<file path="config.mk">
export PLATFORM = asap7
export DESIGN_NAME = sata_link_tx_arb
export DESIGN_NICKNAME = d
export VERILOG_FILES = /design/src/rtl/sata_link_pkg.sv /design/src/rtl/sata_link_tx_arb.sv
export SDC_FILE = /design/constraint.sdc
export NUM_CORES = 1
export LEC_CHECK = 0
export BUFFER_PORTS_ARGS = -buffer_cell BUFx2_ASAP7_75t_R
export CAP_MARGIN = 20
export CORE_UTILIZATION = 32
export CORNER = TC
export CTS_CLUSTER_SIZE = 16
export DETAILED_ROUTE_END_ITERATION = 12
export GPL_TIMING_DRIVEN = 0
export MAX_ROUTING_LAYER = M5
export PLACE_DENSITY_LB_ADDON = 0.15
export SYNTH_ARGS = -nofsm -noshare
export SYNTH_HDL_FRONTEND = slang
export SYNTH_SLANG_ARGS = --single-unit
</file>
<file path="constraint.sdc">
# times in ps, capacitances in fF
create_clock -name clk -period 240 [get_ports clk]
set_input_delay 48 -clock clk [delete_from_list [all_inputs] [get_ports clk]]
set_output_delay 48 -clock clk [all_outputs]
set_load 10 [all_outputs]
</file>
<file path="src/rtl/sata_link_pkg.sv">
// Shared types and constants for the SATA link-layer transmit arbiter.
package sata_link_pkg;

   // Arbiter ownership states: idle, or streaming a frame from requester 0/1.
   typedef enum logic [1:0] {
      IDLE = 2'd0,
      OWN0 = 2'd1,
      OWN1 = 2'd2
   } arb_state_e;

   // Default tuser layout is {drop, err, keep[3:0], sop, eop}.
   localparam int USER_W_DEF  = 8;
   localparam int SOP_BIT_DEF = 1;
   localparam int EOP_BIT_DEF = 0;

   // Width of the completed-frame counters.
   localparam int CNT_W = 16;

   // One-hot owner code presented on the grant port for a given state.
   function automatic logic [1:0] state_to_grant(input arb_state_e s);
      logic [1:0] g;
      case (s)
         OWN0:    g = 2'b01;
         OWN1:    g = 2'b10;
         default: g = 2'b00;
      endcase
      return g;
   endfunction

endpackage

</file>
<file path="src/rtl/sata_link_tx_arb.sv">
// Two-requester frame arbiter in front of the SATA link egress buffer.
// Requester 0 carries transport data, requester 1 carries control FISes.
// A grant is taken only on a sop beat and held until the eop handshake;
// stray non-sop beats seen while idle are swallowed.
// Optional statistics (frame counters, orphan pulse): define SATA_TX_ARB_STAT_EN.
module sata_link_tx_arb
   import sata_link_pkg::*;
#(
   parameter int USER_W  = USER_W_DEF,
   parameter int SOP_BIT = SOP_BIT_DEF,
   parameter int EOP_BIT = EOP_BIT_DEF
) (
   input  logic              clk,
   input  logic              rst_n,
   input  logic [31:0]       s0_aixs_tdata,
   input  logic [USER_W-1:0] s0_aixs_tuser,
   input  logic              s0_aixs_tvalid,
   output logic              s0_aixs_tready,
   input  logic [31:0]       s1_aixs_tdata,
   input  logic [USER_W-1:0] s1_aixs_tuser,
   input  logic              s1_aixs_tvalid,
   output logic              s1_aixs_tready,
   output logic [31:0]       m_aixs_tdata,
   output logic [USER_W-1:0] m_aixs_tuser,
   output logic              m_aixs_tvalid,
   input  logic              m_aixs_tready,
   input  logic              buffer_full,
   output logic [1:0]        grant,
   output logic              orphan_err,
   output logic [CNT_W-1:0]  frame_cnt0,
   output logic [CNT_W-1:0]  frame_cnt1
);

   arb_state_e state_q, state_d;
   logic       last_grant_q, last_grant_d;
   logic [1:0] grant_q, grant_d;

   logic s0_sop, s1_sop, s0_eop, s1_eop;
   logic elig0, elig1;
   logic eop_hs0, eop_hs1;

   assign s0_sop = s0_aixs_tuser[SOP_BIT];
   assign s1_sop = s1_aixs_tuser[SOP_BIT];
   assign s0_eop = s0_aixs_tuser[EOP_BIT];
   assign s1_eop = s1_aixs_tuser[EOP_BIT];

   // A new frame may only start when the egress buffer has room for it.
   assign elig0 = s0_aixs_tvalid & s0_sop & ~buffer_full;
   assign elig1 = s1_aixs_tvalid & s1_sop & ~buffer_full;

   assign eop_hs0 = (state_q == OWN0) & s0_aixs_tvalid & m_aixs_tready & s0_eop;
   assign eop_hs1 = (state_q == OWN1) & s1_aixs_tvalid & m_aixs_tready & s1_eop;

   // Next-state: round-robin on ties, release the grant after the eop handshake.
   always_comb begin
      state_d      = state_q;
      last_grant_d = last_grant_q;
      case (state_q)
         IDLE: begin
            if (elig0 && elig1) begin
               state_d = last_grant_q ? OWN0 : OWN1;
            end else if (elig0) begin
               state_d = OWN0;
            end else if (elig1) begin
               state_d = OWN1;
            end
         end
         OWN0: begin
            if (eop_hs0) begin
               state_d = IDLE;
            end
         end
         OWN1: begin
            if (eop_hs1) begin
               state_d = IDLE;
            end
         end
         default: state_d = IDLE;
      endcase
      if (state_q == IDLE && state_d == OWN0) begin
         last_grant_d = 1'b0;
      end else if (state_q == IDLE && state_d == OWN1) begin
         last_grant_d = 1'b1;
      end
      grant_d = state_to_grant(state_d);
   end

   // FSM state, round-robin pointer and registered grant.
   always_ff @(posedge clk or negedge rst_n) begin
      if (!rst_n) begin
         state_q      <= IDLE;
         last_grant_q <= 1'b1;
         grant_q      <= 2'b00;
      end else begin
         state_q      <= state_d;
         last_grant_q <= last_grant_d;
         grant_q      <= grant_d;
      end
   end

   assign grant = grant_q;

   // Datapath mux; idle readies are gated by rst_n so they drop during reset.
   always_comb begin
      m_aixs_tdata   = '0;
      m_aixs_tuser   = '0;
      m_aixs_tvalid  = 1'b0;
      s0_aixs_tready = 1'b0;
      s1_aixs_tready = 1'b0;
      case (state_q)
         IDLE: begin
            s0_aixs_tready = rst_n & s0_aixs_tvalid & ~s0_sop;
            s1_aixs_tready = rst_n & s1_aixs_tvalid & ~s1_sop;
         end
         OWN0: begin
            m_aixs_tdata   = s0_aixs_tdata;
            m_aixs_tuser   = s0_aixs_tuser;
            m_aixs_tvalid  = s0_aixs_tvalid;
            s0_aixs_tready = m_aixs_tready;
         end
         OWN1: begin
            m_aixs_tdata   = s1_aixs_tdata;
            m_aixs_tuser   = s1_aixs_tuser;
            m_aixs_tvalid  = s1_aixs_tvalid;
            s1_aixs_tready = m_aixs_tready;
         end
         default: begin
            m_aixs_tvalid  = 1'b0;
         end
      endcase
   end

`ifdef SATA_TX_ARB_STAT_EN
   logic [CNT_W-1:0] cnt0_q, cnt1_q;
   logic [CNT_W-1:0] cnt0_d, cnt1_d;

   // Counter increment on each eop handshake; natural wrap at full scale.
   always_comb begin
      cnt0_d = cnt0_q;
      cnt1_d = cnt1_q;
      if (eop_hs0) begin
         cnt0_d = cnt0_q + 1'b1;
      end
      if (eop_hs1) begin
         cnt1_d = cnt1_q + 1'b1;
      end
   end

   // Completed-frame counters.
   always_ff @(posedge clk or negedge rst_n) begin
      if (!rst_n) begin
         cnt0_q <= '0;
         cnt1_q <= '0;
      end else begin
         cnt0_q <= cnt0_d;
         cnt1_q <= cnt1_d;
      end
   end

   assign frame_cnt0 = cnt0_q;
   assign frame_cnt1 = cnt1_q;
   // Pulses in the same cycle the orphan beat is swallowed.
   assign orphan_err = rst_n & (state_q == IDLE) &
                       ((s0_aixs_tvalid & ~s0_sop) | (s1_aixs_tvalid & ~s1_sop));
`else
   assign frame_cnt0 = '0;
   assign frame_cnt1 = '0;
   assign orphan_err = 1'b0;
`endif

endmodule
</file>
==> out/results.ini, run 1 <==
[worst_setup_path]
timing_worst_setup_path_type = reg -> out
critPathCaptureType = output port
startpoint_type = register
crit_required_ps = 192
cpMaxStageDelayCell = DFFASRHQNx1
cp_num_cells = 6
crit_chain = BUFx6f, INVx8, AND2x4, BUFx6f, AO22x2, BUFx6f
cpPeakStageDelay_ps = 58
cp.arrival_ps = 225
cp_max_fo = 10
crit_buf_inv = 4
crit_family = buffers and inverters
r2r_cells = 5
timing.critical_path.mode_cell = BUFx6f

[hold_path]
min_path_type = in -> async

[power]
power.leakage_nw = 34.5
vdd_drop_max_mv = 5.63
powerDensity_nw_per_um2 = 29500
finalPower_uw = 890

[sta]
setup_violations = 43
relSlewSlack_pct = 83.9
final_hold_viol_count = 0
worst_pin_slew_ps = 51.4
skew_ps = 1.18
maxSlewViolCount = 0
layout_setup_ws_ps = -32.6
timing.hold.ws_ps = 8.30
period_minus_slack_ps = 273
tns_ps = -1294
fin_crit_sh_pct = 114
fmax_ghz = 3.67
rsz0062_at_grt = true

[placement]
port_buffers = 130
dp_slack_ps = -10.2
place.gp.congestion = 0.619
dpl-instance-area_um2 = 26.1
placedCellCount = 330
hpwlAfterDp_um = 461

[floorplanning]
die_h_um = 8.56
num_rows = 24
core_area_um2 = 42.3
io_pins = 164
start_util_pct = 32.5
fp.dieArea_um2 = 73.3
fp.dieW_um = 8.56

[grt]
grt_pass1_wl_um = 862
grt_overflow = 0
track_usage_pct = 11.8
grt_max_degree = 11
grt_pass1_vias = 1684

[routing]
dr_wl_m4_um = 90
vias_per_cell = 5.26
m3_wirelength_um = 226
drtIter0Drc = 18
wl_um = 568
vias = 1787
routedWlPerCell_um = 1.67
drc = 0
wirelength_m2_um = 181
drtPass1Iterations = 2
antenna_left = 0

[clock_tree]
clock_latency_ps = 33
cts_tree = built
cts_sinks = 3
cts.path.max_buffers = 2
holdBufCountCts = 0
cts_buffers = 3
clockRootBuffer = BUFx2
clk_pin_slew_ps = 10
htree_levels = 1

[synth]
synthCells = 118
syn_avg_cell_area_um2 = 0.117
synth.distinct_cells = 22
synth-seq-area-share_pct = 8.25
ys_seq_elements = 3
yosys_warnings = 1
post_synth_instance_area_um2 = 13.8

[final_layout]
fillers = 235
multi_input_area_um2 = 8.21
drive_above_1_share_pct = 80.1
seqCellArea_um2 = 1.14
layout.nets = 379
fin_util_pct = 71.2
n_antenna_cell = 0
syn2layout_area_growth_pct = 119
layout.cells.non_filler = 340
finalInstanceArea_um2 = 30.2

[status]
violations = negative setup slack
outcome = finished, violations left

[flow_run]
maxCapViolations = 0

power breakdown:
group	switching [mW]	internal, mW	leakage, nW
Combinational	0.489	0.350	33.8
Sequential	0.00436	0.0230	0.509
Clock	0.00730	0.0166	0.273
Total	0.500	0.389	34.5
worst paths after layout:
check,start,to,slack [ps]
setup reg to reg,state_q[1],state_q[1],52
min in group clk,s0_aixs_tuser[0],state_q[0],57
hold reg to reg,last_grant_q,last_grant_q,83
max in group asynchronous,rst_n,last_grant_q,207
setup / recovery,state_q[1],m_aixs_tdata[13],-33
hold / removal,rst_n,state_q[1],8
placed cells by master (no fill, tap or decap), types with 2 or more instances in the layout:
master | Yosys | final
BUFx4f | 0 | 2
BUFx2 | 33 | 124
AND2x2 | 2 | 2
AND3x1 | 5 | 5
BUFx3 | 0 | 4
AND4x1 | 2 | 2
DFFASRHQNx1 | 3 | 3
OR3x1 | 2 | 2
AND2x4 | 2 | 2
AO21x1 | 3 | 3
TIELOx1 | 1 | 33
BUFx6f | 10 | 53
INVx1 | 5 | 5
TIEHIx1 | 1 | 3
AO22x2 | 40 | 40
flip-flops by register name (all words and copies together), names as in the netlist:
signal,count
state_q,2
last_grant_q,1
synthesized netlist by cell type:
library cell   n  area, um^2
TIEHIx1        1      0.0437
AND2x4         2       0.292
AND2x2         2       0.175
OA21x2         1       0.102
AOI211x1       1       0.175
AND4x1         2       0.204
DFFASRHQNx1    3        1.14
TIELOx1        1      0.0437
INVx1          5       0.219
AND4x2         1       0.117
OA22x2         1       0.146
OA211x2        1       0.117
BUFx2         33        2.41
AO22x2        40        5.83
INVx6          1       0.117
AND3x1         5       0.437
AO21x1         3       0.262
BUFx6f        10        1.46
OR3x1          2       0.175
INVx8          1       0.146
NOR2x1         1      0.0875
OR2x2          1      0.0875
routing by layer:
layer  share of wire [%]  vias up  track usage (%)
M3                    40      204             15.7
M6                     0        0                -
M2                    32      781             17.4
M4                    16       86             5.49
M7                     0        -                -
M5                    13        0             6.72
M1                     -      716                -
repair_timing:
action	4_1_cts	5_1_grt
pin swaps	3	0
endpoints found under the setup margin	43	43
setup buffers	2	4
cloned	0	0
gates resized for setup	129	2
endpoints found under the hold margin	0	0
cell families after synthesis:
family	count (synthesis)	synth area share, %
AOI/OAI and AO/OA	47	48.1
buffers and inverters	50	31.5
DFF	3	8.25
other	2	0.635
and+or+nand+nor	16	11.4
area by class of cell:
cell class                 count  area share (%)
timing repair buffer         136            43.8
multi-input combinational     63            27.2
buffer                        43            12.8
tie                           36            5.22
tap                           48            4.64
sequential                     3            3.77
inverter                       7            1.60
clock buffer                   4           0.967
(Power assumes the default switching activity.)
==> inputs of run 2 (changes only) <==
--- a/config.mk
+++ b/config.mk
@@ -7,6 +7,7 @@
 export LEC_CHECK = 0
 export BUFFER_PORTS_ARGS = -buffer_cell BUFx2_ASAP7_75t_R
 export CAP_MARGIN = 20
+export CORE_MARGIN = 1.5
 export CORE_UTILIZATION = 32
 export CORNER = TC
 export CTS_CLUSTER_SIZE = 16
@@ -14,6 +15,7 @@
 export GPL_TIMING_DRIVEN = 0
 export MAX_ROUTING_LAYER = M5
 export PLACE_DENSITY_LB_ADDON = 0.15
+export RECOVER_POWER = 100
 export SYNTH_ARGS = -nofsm -noshare
 export SYNTH_HDL_FRONTEND = slang
 export SYNTH_SLANG_ARGS = --single-unit
==> run 2 against run 1 <==
Net effect: the flow still finishes with violations (negative setup slack); hold slack got worse by 1.2 ps; largest cell class unchanged; final cell count increased by 0.59%; clock power increased by 2%; design area increased by 2.3%; critical path type unchanged; die area increased by 25%; routed wire length increased by 23%.
==> out/results.ini, run 2 (synthesis results as in run 1) <==
[power]
pwr-share-comb_pct = 94.4  ; +0.2 points
p_switching_uw = 510  ; +1.8%
powerDensity_nw_per_um2 = 29800  ; +1.1%
vdd_drop_max_mv = 9.33  ; +66%
power.leakage_nw = 36.1  ; +4.5%
power_frac_seq_pct = 3.0  ; about the same
p_sw_share_pct = 55.4  ; -0.86 points
pwr-share-clk_pct = 2.6  ; about the same
p_int_uw = 411  ; +5.5%

[final_layout]
syn2layout_area_growth_pct = 124
fin_util_pct = 76.0  ; +4.8 points
n_antenna_cell = 0  ; unchanged
layout.cells.non_filler = 342  ; +0.59%
layout_commonest_cell = BUFx2
largest_register = state_q
layout.nets = 383  ; +1.1%
layout_common_cells = BUFx2, BUFx6f, AO22x2, TIELOx1
drive_above_1_share_pct = 80.4  ; +0.27 points
reg.largest.list = state_q x2, last_grant_q x1
largest_reg_flops = 2  ; unchanged
finalInstanceArea_um2 = 30.9  ; +2.3%

[sta]
skew_ps = 1.17  ; -0.00533 ps
final_hold_viol_count = 0  ; unchanged
tns_ps = -1297  ; -3.39 ps
fmax_ghz = 3.67  ; about the same
maxSlewViolCount = 0  ; unchanged
period_minus_slack_ps = 273  ; +0.0320 ps
relSlewSlack_pct = 83.5  ; -0.47 points
fin_crit_sh_pct = 114  ; about the same
worst_pin_slew_ps = 52.9  ; +1.51 ps
layout_setup_ws_ps = -32.6  ; -0.0320 ps
rsz0062_at_grt = true
setup_violations = 44  ; +2.3%

[status]
outcome = finished, violations left
violations = negative setup slack

[grt]
grt-busiest-layer = M2
grt_max_degree = 11  ; unchanged
grt_util_m3_pct = 15.3  ; -0.34 points
grtUsagem4_pct = 6.93  ; +1.4 points
grt_pass1_wl_um = 995  ; +15%
grt_overflow = 0  ; unchanged
track_usage_pct = 11.5  ; -0.34 points
grt_pass1_vias = 1769  ; +5.0%
m2_usage_pct = 16.3  ; -1.2 points

[routing]
vias = 1872  ; +4.8%
drtPass1Iterations = 2  ; unchanged
wl_um = 697  ; +23%
vias_per_cell = 5.47  ; +4.1%
routedWlPerCell_um = 2.04  ; +22%
antenna_left = 0  ; unchanged
drc = 0  ; unchanged
m3_wirelength_um = 260  ; +15%
dr_wl_m4_um = 130  ; +44%
wirelength_m2_um = 223  ; +23%
drtIter0Drc = 5  ; -13

[placement]
dp_slack_ps = -9.62  ; +0.547 ps
place.gp.congestion = 0.580  ; -6.3%
dpl-instance-area_um2 = 26.1  ; -0.22%
placedCellCount = 328  ; -0.61%
port_buffers = 130  ; unchanged
hpwlAfterDp_um = 571  ; +24%

[clock_tree]
cts_tree = built
clk_pin_slew_ps = 10  ; about the same
cts.path.max_buffers = 2  ; unchanged
clock_latency_ps = 34  ; about the same
htree_levels = 1  ; unchanged
clockRootBuffer = BUFx2
cts_sinks = 3  ; unchanged
cts_buffers = 3  ; unchanged

[worst_setup_path]
crit_required_ps = 192  ; about the same
timing.critical_path.mode_cell = BUFx6f
cpPeakStageDelay_ps = 58  ; about the same
r2r_cells = 7  ; +2
cp_num_cells = 6  ; unchanged
cpMaxStageDelayCell = DFFASRHQNx1
cp_max_fo = 10  ; unchanged
crit_buf_inv = 4  ; unchanged
critPathCaptureType = output port
cp.arrival_ps = 225  ; about the same
crit_chain = BUFx6f, INVx8, AND2x4, BUFx6f, AO22x2, BUFx6f
crit_family = buffers and inverters
startpoint_type = register
timing_worst_setup_path_type = reg -> out

[floorplanning]
die_h_um = 9.56  ; +12%
fp.dieW_um = 9.56  ; +12%
fp.dieArea_um2 = 91.4  ; +25%
start_util_pct = 34.0  ; +1.4 points
core_area_um2 = 40.6  ; -4.2%
num_rows = 23  ; -4.2%
io_pins = 164  ; unchanged

[flow_run]
maxCapViolations = 0  ; unchanged

[hold_path]
min_path_type = in -> async

[run 2: routing by layer]
layer,up-vias,part of all wire [%]
M2,855,32
M3,216,37
M6,0,0
M4,77,19
M7,-,0
M5,0,12
M1,724,-
[run 2: final cells by class]
cell class / count / area, um^2
plain buffers: 43 / 3.86
clock buffers: 4 / 0.292
fillers: 213 / 9.72
inverters: 7 / 0.481
multi-input cells: 63 / 8.21
flip-flops and latches: 3 / 1.14
well taps: 46 / 1.34
tie cells: 36 / 1.57
repair buffers: 140 / 14.0
[run 2: through the flow]
stage | power, mW | hold WS (ps)
2_1_floorplan | 0.594 | 21.3
3_3_place_gp | 0.724 | 44.1
3_5_place_dp | 0.725 | 44.2
4_1_cts | 0.911 | 6.62
5_1_grt | 0.941 | 5.16
6_report | 0.920 | 7.12
[run 2: path summary, 6_finish.rpt]
check / from / to / slack, ps
min in group clk: s0_aixs_tuser[0] / state_q[0] / 57
worst max-delay path: state_q[1] / m_aixs_tdata[3] / -33
worst min-delay path: rst_n / state_q[1] / 7
max in group asynchronous: rst_n / last_grant_q / 209
worst min register to register: last_grant_q / last_grant_q / 83
worst max register to register: state_q[1] / last_grant_q / 34
[run 2: repair_timing]
| item | in CTS | in global routing |
|---|---|---|
| setup buffers | 6 | 2 |
| resized for setup | 138 | 5 |
| setup endpoints to repair | 43 | 44 |
| cloned | 2 | 0 |
| pin swaps | 2 | 7 |
| hold buffers | 0 | 0 |
[run 2: power groups by stage]
stage	clock network, mW	registers [mW]	logic [mW]
after floorplan	0	0.0272	0.567
after global placement	0	0.0276	0.697
after detailed placement	0	0.0278	0.697
after CTS	0.0246	0.0276	0.859
after global routing	0.0260	0.0278	0.887
final	0.0243	0.0275	0.869
==> inputs of run 3 (changes only) <==
--- a/config.mk
+++ b/config.mk
@@ -7,15 +7,16 @@
 export LEC_CHECK = 0
 export BUFFER_PORTS_ARGS = -buffer_cell BUFx2_ASAP7_75t_R
 export CAP_MARGIN = 20
+export CELL_PAD_IN_SITES_DETAIL_PLACEMENT = 1
+export CELL_PAD_IN_SITES_GLOBAL_PLACEMENT = 1
 export CORE_MARGIN = 1.5
-export CORE_UTILIZATION = 32
+export CORE_UTILIZATION = 20
 export CORNER = TC
 export CTS_CLUSTER_SIZE = 16
 export DETAILED_ROUTE_END_ITERATION = 12
 export GPL_TIMING_DRIVEN = 0
 export MAX_ROUTING_LAYER = M5
 export PLACE_DENSITY_LB_ADDON = 0.15
-export RECOVER_POWER = 100
 export SYNTH_ARGS = -nofsm -noshare
 export SYNTH_HDL_FRONTEND = slang
 export SYNTH_SLANG_ARGS = --single-unit
==> run 3 against run 2 <==
Net effect: power up 0.17%; global-route usage down 3.3 points; largest power group unchanged; die area up 40%; largest cell class unchanged; maximum frequency down 0.36%; the run still ends with negative setup slack unresolved; critical path depth unchanged; flip-flop and latch count unchanged.
==> out/results.ini, run 3 (synthesis results as in run 1) <==
[clock_tree]
cts_sinks = 3  ; unchanged
clk_pin_slew_ps = 9  ; about the same
cts_buffers = 3  ; unchanged
holdBufCountCts = 0  ; unchanged
clock_latency_ps = 34  ; about the same
cts_tree = built
htree_levels = 1  ; unchanged
cts.path.max_buffers = 2  ; unchanged
clockRootBuffer = BUFx2

[final_layout]
n_antenna_cell = 0  ; unchanged
syn2layout_area_growth_pct = 125
largest_register = state_q
drive_above_1_share_pct = 80.3  ; about the same
layout.nets = 382  ; -0.26%
fin_util_pct = 46.3  ; -30 points
fillers = 525  ; +150%
largest_reg_flops = 2  ; unchanged
reg.largest.list = state_q x2, last_grant_q x1
layout_commonest_cell = BUFx2
layout_common_cells = BUFx2, BUFx6f, AO22x2, TIELOx1

[sta]
relSlewSlack_pct = 84.0  ; +0.53 points
final_hold_viol_count = 0  ; unchanged
fmax_ghz = 3.65  ; -0.36%
rsz0062_at_grt = true
layout_setup_ws_ps = -33.6  ; -0.986 ps
period_minus_slack_ps = 274  ; +0.986 ps
worst_pin_slew_ps = 51.2  ; -1.70 ps
fin_crit_sh_pct = 114  ; +0.41 points
tns_ps = -1333  ; -36.4 ps
setup_violations = 43  ; -2.3%
skew_ps = 1.18  ; +0.00775 ps
maxSlewViolCount = 0  ; unchanged

[routing]
wl_um = 708  ; +1.6%
drc = 0  ; unchanged
vias = 1841  ; -1.7%
drtPass1Iterations = 2  ; unchanged
antenna_left = 0  ; unchanged
dr_wl_m4_um = 90  ; -31%
routedWlPerCell_um = 1.99  ; -2.1%
wirelength_m2_um = 226  ; +1.3%
drtIter0Drc = 8  ; +3
m3_wirelength_um = 270  ; +3.8%
vias_per_cell = 5.19  ; -5.3%

[hold_path]
min_path_type = in -> async

[grt]
grt_pass1_vias = 1901  ; +7.5%
track_usage_pct = 8.19  ; -3.3 points
grt_max_degree = 11  ; unchanged
grt_pass1_wl_um = 1010  ; +1.1%
grt_overflow = 0  ; unchanged

[floorplanning]
io_pins = 164  ; unchanged
fp.dieW_um = 11.3  ; +18%
die_h_um = 11.3  ; +18%
core_area_um2 = 66.9  ; +65%
num_rows = 30  ; +30%
start_util_pct = 20.6  ; -13 points
fp.dieArea_um2 = 128  ; +40%

[placement]
place.gp.congestion = 0.559  ; -3.7%
port_buffers = 130  ; unchanged
hpwlAfterDp_um = 606  ; +6.0%

[power]
power_frac_seq_pct = 3.0  ; about the same
vdd_drop_max_mv = 5.26  ; -44%
p_sw_share_pct = 55.4  ; about the same
power.leakage_nw = 35.3  ; -2.2%
pwr-share-clk_pct = 2.6  ; about the same
p_int_uw = 411  ; about the same
pwr-share-comb_pct = 94.4  ; about the same
powerDensity_nw_per_um2 = 29700  ; -0.35%
p_switching_uw = 511  ; +0.25%

[status]
violations = negative setup slack
outcome = finished, violations left

[worst_setup_path]
critPathCaptureType = output port
timing_worst_setup_path_type = reg -> out
r2r_end = last_grant_q
cp_max_fo = 10  ; unchanged
startpoint_type = register
r2r_cells = 6  ; -1
crit_required_ps = 192  ; about the same
r2r_slack_ps = 45  ; +11 ps
r2r_start = state_q[0]
cp.arrival_ps = 226  ; about the same

[flow_run]
maxCapViolations = 0  ; unchanged

run 3: cell count changes in the layout (fill, tap and decap cells not counted), sizes merged:
cell / previous run / this run
BUF: 187 / 186
run 3: cell type report:
cell class	instances	area, um^2	area share [%]
Multi-Input combinational cell	63	8.21	26.5
Sequential cell	3	1.14	3.67
Inverter	7	0.481	1.55
Timing Repair Buffer	139	13.7	44.2
Buffer	43	3.86	12.5
Tap cell	60	1.75	5.64
Tie cell	36	1.57	5.08
Clock buffer	4	0.292	0.940
run 3: what timing repair did:
action | in CTS | in global routing
endpoints found under the setup margin | 43 | 43
gates resized for setup | 132 | 9
setup buffers | 4 | 3
gates cloned | 0 | 2
pin swaps | 3 | 7
run 3: metal layers:
| layer | GRT usage (%) | vias up | part of all wire [%] |
|---|---|---|---|
| M6 | - | 0 | 0 |
| M1 | - | 722 | - |
| M7 | - | - | 0 |
| M4 | 3.63 | 99 | 13 |
| M3 | 10.6 | 184 | 38 |
| M2 | 11.5 | 836 | 32 |
| M5 | 5.68 | 0 | 17 |
run 3: power groups by stage:
stage / registers (mW) / logic, mW / clock network [mW]
4_1_cts: 0.0275 / 0.852 / 0.0247
5_1_grt: 0.0278 / 0.893 / 0.0260
3_3_place_gp: 0.0277 / 0.702 / 0
6_report: 0.0275 / 0.870 / 0.0243
3_5_place_dp: 0.0277 / 0.702 / 0
2_1_floorplan: 0.0272 / 0.567 / 0
run 3: how the worst max path moves through the flow:
| stage | endpoint | cells after the start | start |
|---|---|---|---|
| 2_1_floorplan | m_aixs_tdata[0] | 5 | state_q[0] |
| 3_3_place_gp | m_aixs_tdata[6] | 6 | state_q[1] |
| 3_5_place_dp | m_aixs_tdata[6] | 6 | state_q[1] |
| 4_1_cts | m_aixs_tdata[24] | 6 | state_q[1] |
| 5_1_grt | m_aixs_tdata[13] | 6 | state_q[1] |
| 6_report | m_aixs_tdata[6] | 6 | state_q[1] |
run 3: worst max-delay path: stages, from the launching register on:
cell	delay [ps]
DFFASRHQNx1	58
BUFx6f	27
INVx8	8
AND2x4	24
BUFx6f	23
AO22x2	26
BUFx6f	22
run 3: through the flow:
step / instance area (um^2) / instances / hold slack [ps] / power [mW] / setup slack [ps]
after detailed placement: 26.5 / 342 / 44.3 / 0.729 / -10.9
after global placement: 26.5 / 342 / 44.2 / 0.730 / -11.2
after global routing: 31.0 / 355 / 4.88 / 0.947 / -42.4
after CTS: 30.4 / 350 / 6.69 / 0.904 / -34.7
final: 31.0 / 355 / 7.50 / 0.922 / -33.6
after floorplan: 15.3 / 152 / 21.3 / 0.594 / 5.74
